File: config.mk
export PLATFORM = asap7
export DESIGN_NAME = unary_bounded_arith
export DESIGN_NICKNAME = d
export VERILOG_FILES = /design/src/rtl/unary_bounded_arith.sv
export SDC_FILE = /design/constraint.sdc
export NUM_CORES = 1
export LEC_CHECK = 0
export BUFFER_PORTS_ARGS = -buffer_cell BUFx2_ASAP7_75t_R
export CORE_MARGIN = 3
export CORE_UTILIZATION = 55
export CORNER = TC
export CTS_BUF_LIST = BUFx4_ASAP7_75t_R BUFx8_ASAP7_75t_R
export DETAILED_ROUTE_END_ITERATION = 10
export PLACE_DENSITY = 0.75
export RECOVER_POWER = 100
export REMOVE_ABC_BUFFERS = 1
export SLEW_MARGIN = 5
export SYNTH_ARGS = -nofsm -noshare
export SYNTH_HDL_FRONTEND = slang
export SYNTH_SLANG_ARGS = --single-unit
File: constraint.sdc
# times in ps, capacitances in fF
create_clock -name clk -period 1590 [get_ports clk]
set_input_delay 238.5 -clock clk [delete_from_list [all_inputs] [get_ports clk]]
set_output_delay 238.5 -clock clk [all_outputs]
set_load 10 [all_outputs]
File: src/rtl/unary_bounded_arith.sv
// unary_bounded_arith: bit-serial unary MUL/ADD/MIN/MAX that emits result
// bits early, steered by running lower/upper bounds of the final value.
module unary_bounded_arith #(
    parameter int STREAM_LEN  = 32,
    parameter int EPSILON     = 2,
    parameter int COUNT_WIDTH = $clog2(STREAM_LEN + 1)
) (
    input  logic                   clk,
    input  logic                   reset,
    input  logic                   start,
    input  logic [1:0]             mode,
    input  logic                   a,
    input  logic                   b,
    input  logic [1:0]             ready,
    output logic                   y,
    output logic                   valid,
    output logic                   done,
    output logic [COUNT_WIDTH-1:0] result_ones,
    output logic                   err
);

    localparam int PW    = 2 * COUNT_WIDTH;
    localparam int SHIFT = $clog2(STREAM_LEN);

    localparam logic [COUNT_WIDTH-1:0] LEN    = COUNT_WIDTH'(STREAM_LEN);
    localparam logic [PW-1:0]          LEN_W  = PW'(STREAM_LEN);
    localparam logic [PW-1:0]          LEN_M1 = PW'(STREAM_LEN - 1);
    localparam logic [PW-1:0]          ONE_W  = PW'(1);
    localparam logic [PW-1:0]          EPS_W  = PW'(EPSILON);

    typedef enum logic [1:0] {
        IDLE,
        RUN,
        FLUSH,
        DONE
    } state_t;

    typedef enum logic [1:0] {
        MUL,
        ADD,
        MIN,
        MAX
    } op_t;

    state_t state, state_nxt;
    op_t    op, op_nxt;

    logic [COUNT_WIDTH-1:0] a_ones, a_ones_nxt;
    logic [COUNT_WIDTH-1:0] a_cnt, a_cnt_nxt;
    logic [COUNT_WIDTH-1:0] b_ones, b_ones_nxt;
    logic [COUNT_WIDTH-1:0] b_cnt, b_cnt_nxt;
    logic [COUNT_WIDTH-1:0] y_cnt, y_cnt_nxt;
    logic [COUNT_WIDTH-1:0] result_nxt;
    logic                   err_nxt;
    logic                   y_nxt;
    logic                   valid_nxt;

    logic [PW-1:0] lo_a, hi_a, lo_b, hi_b;
    logic [PW-1:0] lo, hi;
    logic [PW-1:0] r_w, dl, dh, gap;

    logic dec_emit, dec_bit;
    logic emit_go, emit_bit;
    logic a_full, b_full, ovf;

    assign a_full = (a_cnt == LEN);
    assign b_full = (b_cnt == LEN);
    assign ovf    = (ready[0] && a_full) || (ready[1] && b_full);
    assign done   = (state == DONE);

    // Bounds of the final result given the bits still outstanding.
    always_comb begin
        lo_a = PW'(a_ones);
        hi_a = PW'(a_ones) + LEN_W - PW'(a_cnt);
        lo_b = PW'(b_ones);
        hi_b = PW'(b_ones) + LEN_W - PW'(b_cnt);
        lo   = '0;
        hi   = '0;
        unique case (op)
            MUL: begin
                lo = (lo_a * lo_b) >> SHIFT;
                hi = (hi_a * hi_b + LEN_M1) >> SHIFT;
            end
            ADD: begin
                lo = (lo_a + lo_b) >> 1;
                hi = (hi_a + hi_b + ONE_W) >> 1;
            end
            MIN: begin
                lo = (lo_a < lo_b) ? lo_a : lo_b;
                hi = (hi_a < hi_b) ? hi_a : hi_b;
            end
            MAX: begin
                lo = (lo_a > lo_b) ? lo_a : lo_b;
                hi = (hi_a > hi_b) ? hi_a : hi_b;
            end
            default: begin
                lo = '0;
                hi = '0;
            end
        endcase
    end

    always_comb begin
        r_w      = PW'(result_ones);
        dl       = r_w - lo;
        dh       = hi - r_w;
        gap      = (dl > dh) ? (dl - dh) : (dh - dl);
        dec_emit = 1'b1;
        dec_bit  = 1'b0;
        if (r_w < lo) begin
            dec_bit = 1'b1;
        end else if (r_w >= hi) begin
            dec_bit = 1'b0;
        end else if (gap <= EPS_W) begin
            dec_emit = 1'b0;
        end else begin
            dec_bit = (dl < dh);
        end
    end

    // FLUSH has lo == hi, so it simply walks result_ones toward lo.
    always_comb begin
        emit_go  = 1'b0;
        emit_bit = 1'b0;
        if (state == FLUSH) begin
            emit_go  = 1'b1;
            emit_bit = (r_w < lo);
        end else if (state == RUN && |ready && y_cnt < LEN && dec_emit) begin
            emit_go  = 1'b1;
            emit_bit = dec_bit;
        end
    end

    always_comb begin
        state_nxt  = state;
        op_nxt     = op;
        a_ones_nxt = a_ones;
        a_cnt_nxt  = a_cnt;
        b_ones_nxt = b_ones;
        b_cnt_nxt  = b_cnt;
        y_cnt_nxt  = y_cnt;
        result_nxt = result_ones;
        err_nxt    = err;
        y_nxt      = y;
        valid_nxt  = 1'b0;

        if (emit_go) begin
            y_nxt      = emit_bit;
            valid_nxt  = 1'b1;
            y_cnt_nxt  = y_cnt + 1'b1;
            result_nxt = result_ones + COUNT_WIDTH'(emit_bit);
        end

        unique case (state)
            IDLE, DONE: begin
                if (start) begin
                    state_nxt  = RUN;
                    op_nxt     = op_t'(mode);
                    a_ones_nxt = '0;
                    a_cnt_nxt  = '0;
                    b_ones_nxt = '0;
                    b_cnt_nxt  = '0;
                    y_cnt_nxt  = '0;
                    result_nxt = '0;
                    err_nxt    = 1'b0;
                end else if (state == DONE && ovf) begin
                    err_nxt = 1'b1;
                end
            end
            RUN: begin
                if (ready[0] && !a_full) begin
                    a_cnt_nxt  = a_cnt + 1'b1;
                    a_ones_nxt = a_ones + COUNT_WIDTH'(a);
                end
                if (ready[1] && !b_full) begin
                    b_cnt_nxt  = b_cnt + 1'b1;
                    b_ones_nxt = b_ones + COUNT_WIDTH'(b);
                end
                if (ovf) begin
                    err_nxt = 1'b1;
                end
                if (a_full && b_full) begin
                    state_nxt = (y_cnt_nxt == LEN) ? DONE : FLUSH;
                end
            end
            FLUSH: begin
                if (ovf) begin
                    err_nxt = 1'b1;
                end
                if (y_cnt_nxt == LEN) begin
                    state_nxt = DONE;
                end
            end
            default: state_nxt = IDLE;
        endcase
    end

    always_ff @(posedge clk) begin
        if (!reset) begin
            state       <= IDLE;
            op          <= MUL;
            a_ones      <= '0;
            a_cnt       <= '0;
            b_ones      <= '0;
            b_cnt       <= '0;
            y_cnt       <= '0;
            result_ones <= '0;
            err         <= 1'b0;
            y           <= 1'b0;
            valid       <= 1'b0;
        end else begin
            state       <= state_nxt;
            op          <= op_nxt;
            a_ones      <= a_ones_nxt;
            a_cnt       <= a_cnt_nxt;
            b_ones      <= b_ones_nxt;
            b_cnt       <= b_cnt_nxt;
            y_cnt       <= y_cnt_nxt;
            result_ones <= result_nxt;
            err         <= err_nxt;
            y           <= y_nxt;
            valid       <= valid_nxt;
        end
    end

endmodule

==> metrics.md, run 1 <==
| Metric | Value |
|---|---|
| Status | `finished clean` |
| WP data required | `1639 ps` |
| Slew @ Worst Pin | `186 ps` |
| TritonCTS clock tree | `done` |
| Crit path time final | `1455 ps` |
| Clock latency on the worst-skew pair | `62 ps` |
| Worst Setup End Kind | `flop` |
| DR DRC count | `0` |
| Main synth FF type | `DFFHQNx1` |
| Sequential-to-total area share from yosys stat | `10.5%` |
| Initial Util | `56.6%` |
| CP Data Arrival Time | `1504 ps` |
| Vias in the first global route | `7887` |
| Hpwl dp | `1930 um` |
| Setup CP Type | `flop to flop` |
| Synth async-reset ratio | `0%` |
| RSZ-0062 raised after global routing | `false` |
| R2R cell count | `32` |
| # nets final | `1086` |
| Crit path max-delay cell type | `FAx1` |
| Maximum VDD drop | `1.52 mV` |
| Antenna Nets Post-Route | `0` |
| Syn. warnings | `1` |
| Slew HR | `41.8%` |
| # diodes | `0` |
| Worst r2r src | `b_ones[3]` |
| Leading area contributor after synthesis | `FAx1` |
| Cell Area, Synth | `119 um2` |
| Tcrit/Tclk final | `91.5%` |
| Critical R2R Capture | `result_ones[0]` |
| # rows | `53` |
| Final Hold Vio Count | `0` |
| Layout Utilization | `57.0%` |
| Final Wtd Congestion | `0.601` |
| Worst min-delay path endpoint | `y_cnt[4]` |
| Cell chosen for the clock root | `BUFx4` |
| Max-cap violations | `0` |
| Largest net degree at the start of global routing | `36` |
| CP max stage delay | `122 ps` |
| Synthesized flop and latch total | `43` |
| Drt total wl | `2430 um` |
| Min-Delay Path Depth | `2` |
| Max-slew violations | `0` |
| Highest clock rate | `0.687 GHz` |
| Hold path start | `y_cnt[4]` |
| Wire per inst | `2.19 um` |
| Post-CTS Resized | `0` |
| Die Span Y | `20.7 um` |
| DRT iter0 DRCs | `178` |
| GRT Total Usage | `6.69%` |
| Endpoints failing setup | `0` |
| Setup Buffers After CTS | `0` |
| Crit path top cell by count | `FAx1` |
| Leak pwr | `121 nW` |
| Clk buf depth | `2` |
| Share of cells above drive strength 1 | `36.8%` |
| P&R area growth vs syn | `0.698%` |
| Post-synth top area share | `12.9%` |
| Fin area | `120 um2` |
| Area post-placement | `119 um2` |
| Synth top area cells | `FAx1 (13%), DFFHQNx1 (11%), XNOR2x2 (10%)` |
| Worst-path clk slew | `32 ps` |
| # fillers | `1164` |
| Flop-to-flop setup slack | `135 ps` |
| CTS sink cnt | `43` |
| Routed vias/inst | `7.71` |
| Gr ovfl total | `0` |
| Die area | `429 um2` |
| Post-synthesis cell count | `1027` |
| Cell variety after synth | `48` |
| Die Wd | `20.7 um` |
| Critical path startpoint category | `flop` |
| Num CTS Buffers | `5` |
| Routed vias | `8554` |
| Ports | `19` |
| Post-synthesis area per instance | `0.116 um2` |
| Crit path max fanout | `14` |
| First-pass GRT wire length | `3910 um` |
| Worst hold path class | `flop to flop` |
| CTS H-tree depth | `2` |
| Pwr/cell area | `2050 nW/um2` |
| Port Buffers | `18` |
| Clock Skews | `4.83 ps` |
| TNS Setup | `0 ps` |
| Core box area | `210 um2` |
| Pre-antenna DRT Iters | `4` |
| CTS Hold Bufs | `0` |
registers in the layout, indices dropped and copies added, names as in the netlist:
signal and count:
y_cnt 6, a_ones 6, valid 1, result_ones 6, err 1, a_cnt 6
state 2, b_cnt 6, y 1, b_ones 6, op 2
where the power goes:
| group | switching [mW] | total, mW | internal (mW) |
|---|---|---|---|
| Clock | 0.0126 | 0.0194 | 0.00680 |
| Combinational | 0.0978 | 0.187 | 0.0896 |
| Sequential | 0.00353 | 0.0385 | 0.0349 |
| Total | 0.114 | 0.245 | 0.131 |
stage by stage:
stage / cells / setup WS, ps / power (mW) / hold WS [ps]
global route: 1109 / 79.3 / 0.254 / 71.4
floorplan: 969 / 43.3 / 0.207 / 66.9
detailed placement: 1101 / 158 / 0.226 / 69.8
CTS: 1109 / 156 / 0.245 / 69.3
global placement: 1101 / 183 / 0.225 / 69.7
finish: 1109 / 135 / 0.245 / 69.0
area by class of cell:
class | instances | area (um2) | share of cell area, %
well taps | 106 | 3.09 | 2.58
clock inverters | 3 | 0.292 | 0.243
clock buffers | 5 | 0.510 | 0.426
multi-input cells | 793 | 95.4 | 79.6
flip-flops and latches | 43 | 12.5 | 10.5
inverters | 133 | 6.05 | 5.05
repair buffers | 26 | 2.01 | 1.68
cell families after synthesis:
logic type | count (synthesis) | synth area share, %
adders and majority gates | 106 | 16.3
and+or+nand+nor | 376 | 29.0
xor gates and xnor gates | 114 | 15.4
AOI/OAI and AO/OA | 197 | 19.5
buffers and inverters | 191 | 9.23
DFF | 43 | 10.5
routing by layer:
layer / wire length [um] / global-route usage (%)
M4: 231 / 1.01
M6: 0 / 0
M5: 20 / 0.513
M2: 915 / 15.9
M3: 1260 / 14.5
M7: 0 / 0
synth_stat cells (5+ instances only):
master and count:
INVx1 124, AND2x2 80, NAND2x1 77, FAx1 75
XNOR2x2 74, NOR2x1 52, AO21x1 50, AND3x1 49
DFFHQNx1 43, OR3x1 41, BUFx2 39, OA211x2 33
XOR2x2 33, MAJx2 31, OR2x2 31, OAI21x1 24
OA21x2 21, AOI21x1 15, AND4x1 14, OR4x1 14
AO32x1 10, BUFx3 9, AO221x1 7, OA22x2 7
AO22x1 6, XNOR2x1 6, AO211x2 5, BUFx4f 5
BUFx6f 5, INVx3 5, NAND3x1 5
cells in the final DEF, fill, tap and decap left out, drive strengths merged:
cell type	Yosys	layout
AND5	2	2
AOI21	15	15
AND4	14	14
AOI22	2	2
AO21	53	53
AO22	6	6
AOI221	1	1
OR5	3	3
FA	75	75
OA211	33	33
AO32	10	10
AOI211	4	4
DFFHQN	43	43
OAI21	24	24
OA22	7	7
NOR3	4	4
MAJ	31	31
AND2	80	80
INV	133	136
OA222	1	1
AO221	7	7
AO211	5	5
OAI22	4	4
NAND2	78	78
XNOR2	80	80
OA21	21	21
NOR2	52	52
OR3	41	41
OR2	31	31
XOR2	34	34
OR4	14	14
AND3	50	50
AO31	3	3
OA33	1	1
NAND3	7	7
BUF	58	31
worst max path at each step:
stage	depth (start not counted)	end	start
after floorplan	33	result_ones[0]	b_ones[2]
after global placement	32	result_ones[0]	b_ones[3]
after detailed placement	33	result_ones[0]	a_ones[3]
after CTS	33	result_ones[0]	a_ones[3]
after global routing	32	result_ones[0]	b_ones[3]
final	32	result_ones[0]	b_ones[3]
worst max-delay path: cells and delay by family, from the launching register on:
kind / cells / cell delay [ps]
and+or+nand+nor: 7 / 280
DFF: 1 / 118
adders and majority gates: 10 / 541
AOI/OAI and AO/OA: 7 / 221
xor gates and xnor gates: 3 / 117
buffers and inverters: 5 / 159
Power figures use the tool's default switching activity.
==> inputs of run 2 (changes only) <==
--- a/config.mk
+++ b/config.mk
@@ -5,6 +5,7 @@
 export SDC_FILE = /design/constraint.sdc
 export NUM_CORES = 1
 export LEC_CHECK = 0
+export ABC_CLOCK_PERIOD_IN_PS = 1590
 export BUFFER_PORTS_ARGS = -buffer_cell BUFx2_ASAP7_75t_R
 export CORE_MARGIN = 3
 export CORE_UTILIZATION = 55
@@ -12,8 +13,6 @@
 export CTS_BUF_LIST = BUFx4_ASAP7_75t_R BUFx8_ASAP7_75t_R
 export DETAILED_ROUTE_END_ITERATION = 10
 export PLACE_DENSITY = 0.75
-export RECOVER_POWER = 100
-export REMOVE_ABC_BUFFERS = 1
 export SLEW_MARGIN = 5
 export SYNTH_ARGS = -nofsm -noshare
 export SYNTH_HDL_FRONTEND = slang
==> metrics.md, run 2 (synthesis results as in run 1) <==
| Metric | Value |
|---|---|
| CTS H-tree depth | `2` |
| Pre-antenna DRT Iters | `6` |
| Register share of total power | `15.8%` |
| Worst-path clk slew | `31 ps` |
| Routed vias | `8544` |
| Initial Util | `56.6%` |
| CP max stage delay | `131 ps` |
| Commonest cells after routing, fill and taps aside | `INVx1 (124), AND2x2 (80), NAND2x1 (77)` |
| Crit path max-delay cell type | `DFFHQNx1` |
| Port Buffers | `18` |
| Slew @ Worst Pin | `183 ps` |
| Final Hold Vio Count | `0` |
| Max-cap violations | `0` |
| Die Wd | `20.7 um` |
| Setup Buffers After CTS | `0` |
| Num CTS Buffers | `5` |
| Multi-input combinational cell area | `95.5 um2` |
| Slew HR | `42.9%` |
| P&R area growth vs syn | `0.784%` |
| Comb pwr share | `76.0%` |
| Setup CP Type | `flop to flop` |
| CP Data Arrival Time | `1492 ps` |
| Clock latency on the worst-skew pair | `61 ps` |
| Tcrit/Tclk final | `90.8%` |
| Ports | `19` |
| RSZ-0062 raised after global routing | `false` |
| Core box area | `210 um2` |
| Cell Count Post-Placement | `1100` |
| WP data required | `1639 ps` |
| Status | `finished clean` |
| # rows | `53` |
| Worst Setup End Kind | `flop` |
| Clk buf depth | `2` |
| TritonCTS clock tree | `done` |
| Drt total wl | `2380 um` |
| Worst hold path class | `flop to flop` |
| Final Non-Filler Cells | `1108` |
| GRT Total Usage | `6.63%` |
| Final Wtd Congestion | `0.589` |
| Reg area | `12.5 um2` |
| Gr ovfl total | `0` |
| Maximum VDD drop | `1.44 mV` |
| Highest clock rate | `0.693 GHz` |
| Antenna Nets Post-Route | `0` |
| Max-slew violations | `0` |
| # fillers | `1162` |
| First-pass GRT wire length | `3850 um` |
| Clock power frac | `8.2%` |
| Vias in the first global route | `7765` |
| Crit path max fanout | `16` |
| Leak pwr | `121 nW` |
| TNS Setup | `0 ps` |
| Largest net degree at the start of global routing | `36` |
| Critical path startpoint category | `flop` |
| Share of cells above drive strength 1 | `36.8%` |
| # diodes | `0` |
| Crit path time final | `1443 ps` |
| Sw Share | `46.5%` |
| DRT iter0 DRCs | `205` |
| P_int | `132 uW` |
| Total nets after synthesis | `1111` |
| # nets final | `1085` |
| DR DRC count | `0` |
| Pwr/cell area | `2050 nW/um2` |
| NetSw | `114 uW` |
| Die area | `429 um2` |
| Post-CTS Resized | `0` |
| Endpoints failing setup | `0` |
| CTS sink cnt | `43` |
| Cell chosen for the clock root | `BUFx4` |
| Routed vias/inst | `7.71` |
| Wire per inst | `2.15 um` |
| Die Span Y | `20.7 um` |
| CTS Hold Bufs | `0` |
| Crit path top cell by count | `FAx1` |
| Hpwl dp | `1910 um` |
| Clock Skews | `4.37 ps` |
| Commonest non-fill, non-tap cell in the layout | `INVx1` |
-- run 2: changes by cell type in the layout (fill, tap and decap cells not counted), sizes merged --
| cell | change |
|---|---|
| BUF | -1 |
-- run 2: layout make-up --
class                   count  area share [%]
clock inverters             3           0.292
inverters                 133            5.04
clock buffers               5           0.425
repair buffers             25            1.60
multi-input cells         793            79.6
well taps                 106            2.58
flip-flops and latches     43            10.4
-- run 2: per-stage QoR --
step | power, mW | util [%] | worst slack, ps | hold slack (ps) | area, um2
final | 0.246 | 57.1 | 147 | 67.9 | 120
after global routing | 0.255 | 57.1 | 98.0 | 71.3 | 120
after CTS | 0.246 | 57.1 | 157 | 68.4 | 120
after detailed placement | 0.226 | 56.7 | 159 | 69.0 | 119
after global placement | 0.225 | 56.7 | 178 | 69.1 | 119
after floorplan | 0.213 | - | 231 | 66.9 | 119
-- run 2: final timing paths --
check / to / depth (start not counted) / start / slack, ps
worst min-delay path: y_cnt[4] / 2 / y_cnt[4] / 68
worst min register to register: y_cnt[4] / 2 / y_cnt[4] / 68
worst max register to register: result_ones[0] / 33 / a_ones[3] / 147
worst max-delay path: result_ones[0] / 33 / a_ones[3] / 147
-- run 2: power by group through the flow --
stage          sequential (mW)  combinational, mW  clock [mW]
2_1_floorplan           0.0380              0.175           0
3_5_place_dp            0.0404              0.186           0
4_1_cts                 0.0389              0.187      0.0204
6_report                0.0390              0.187      0.0201
5_1_grt                 0.0392              0.195      0.0212
3_3_place_gp            0.0404              0.185           0
-- run 2: worst max-delay path: cells and delay by family, from the launching register on --
kind	cells	cell delay (ps)
compound gates	6	189
xor+xnor	3	138
fa+ha+maj	12	588
buf+inv	4	136
flops	1	131
simple gates	8	236
-- run 2: layer usage --
metal / up-vias / routed length, um / GRT usage (%) / part of all wire, %
M4: 26 / 259 / 1.34 / 11
M1: 3187 / - / - / -
M5: 0 / 26 / 0.732 / 1.1
M3: 520 / 1210 / 14.1 / 51
M6: 0 / 0 / 0 / 0
M2: 4811 / 885 / 15.6 / 37
M7: - / 0 / 0 / 0
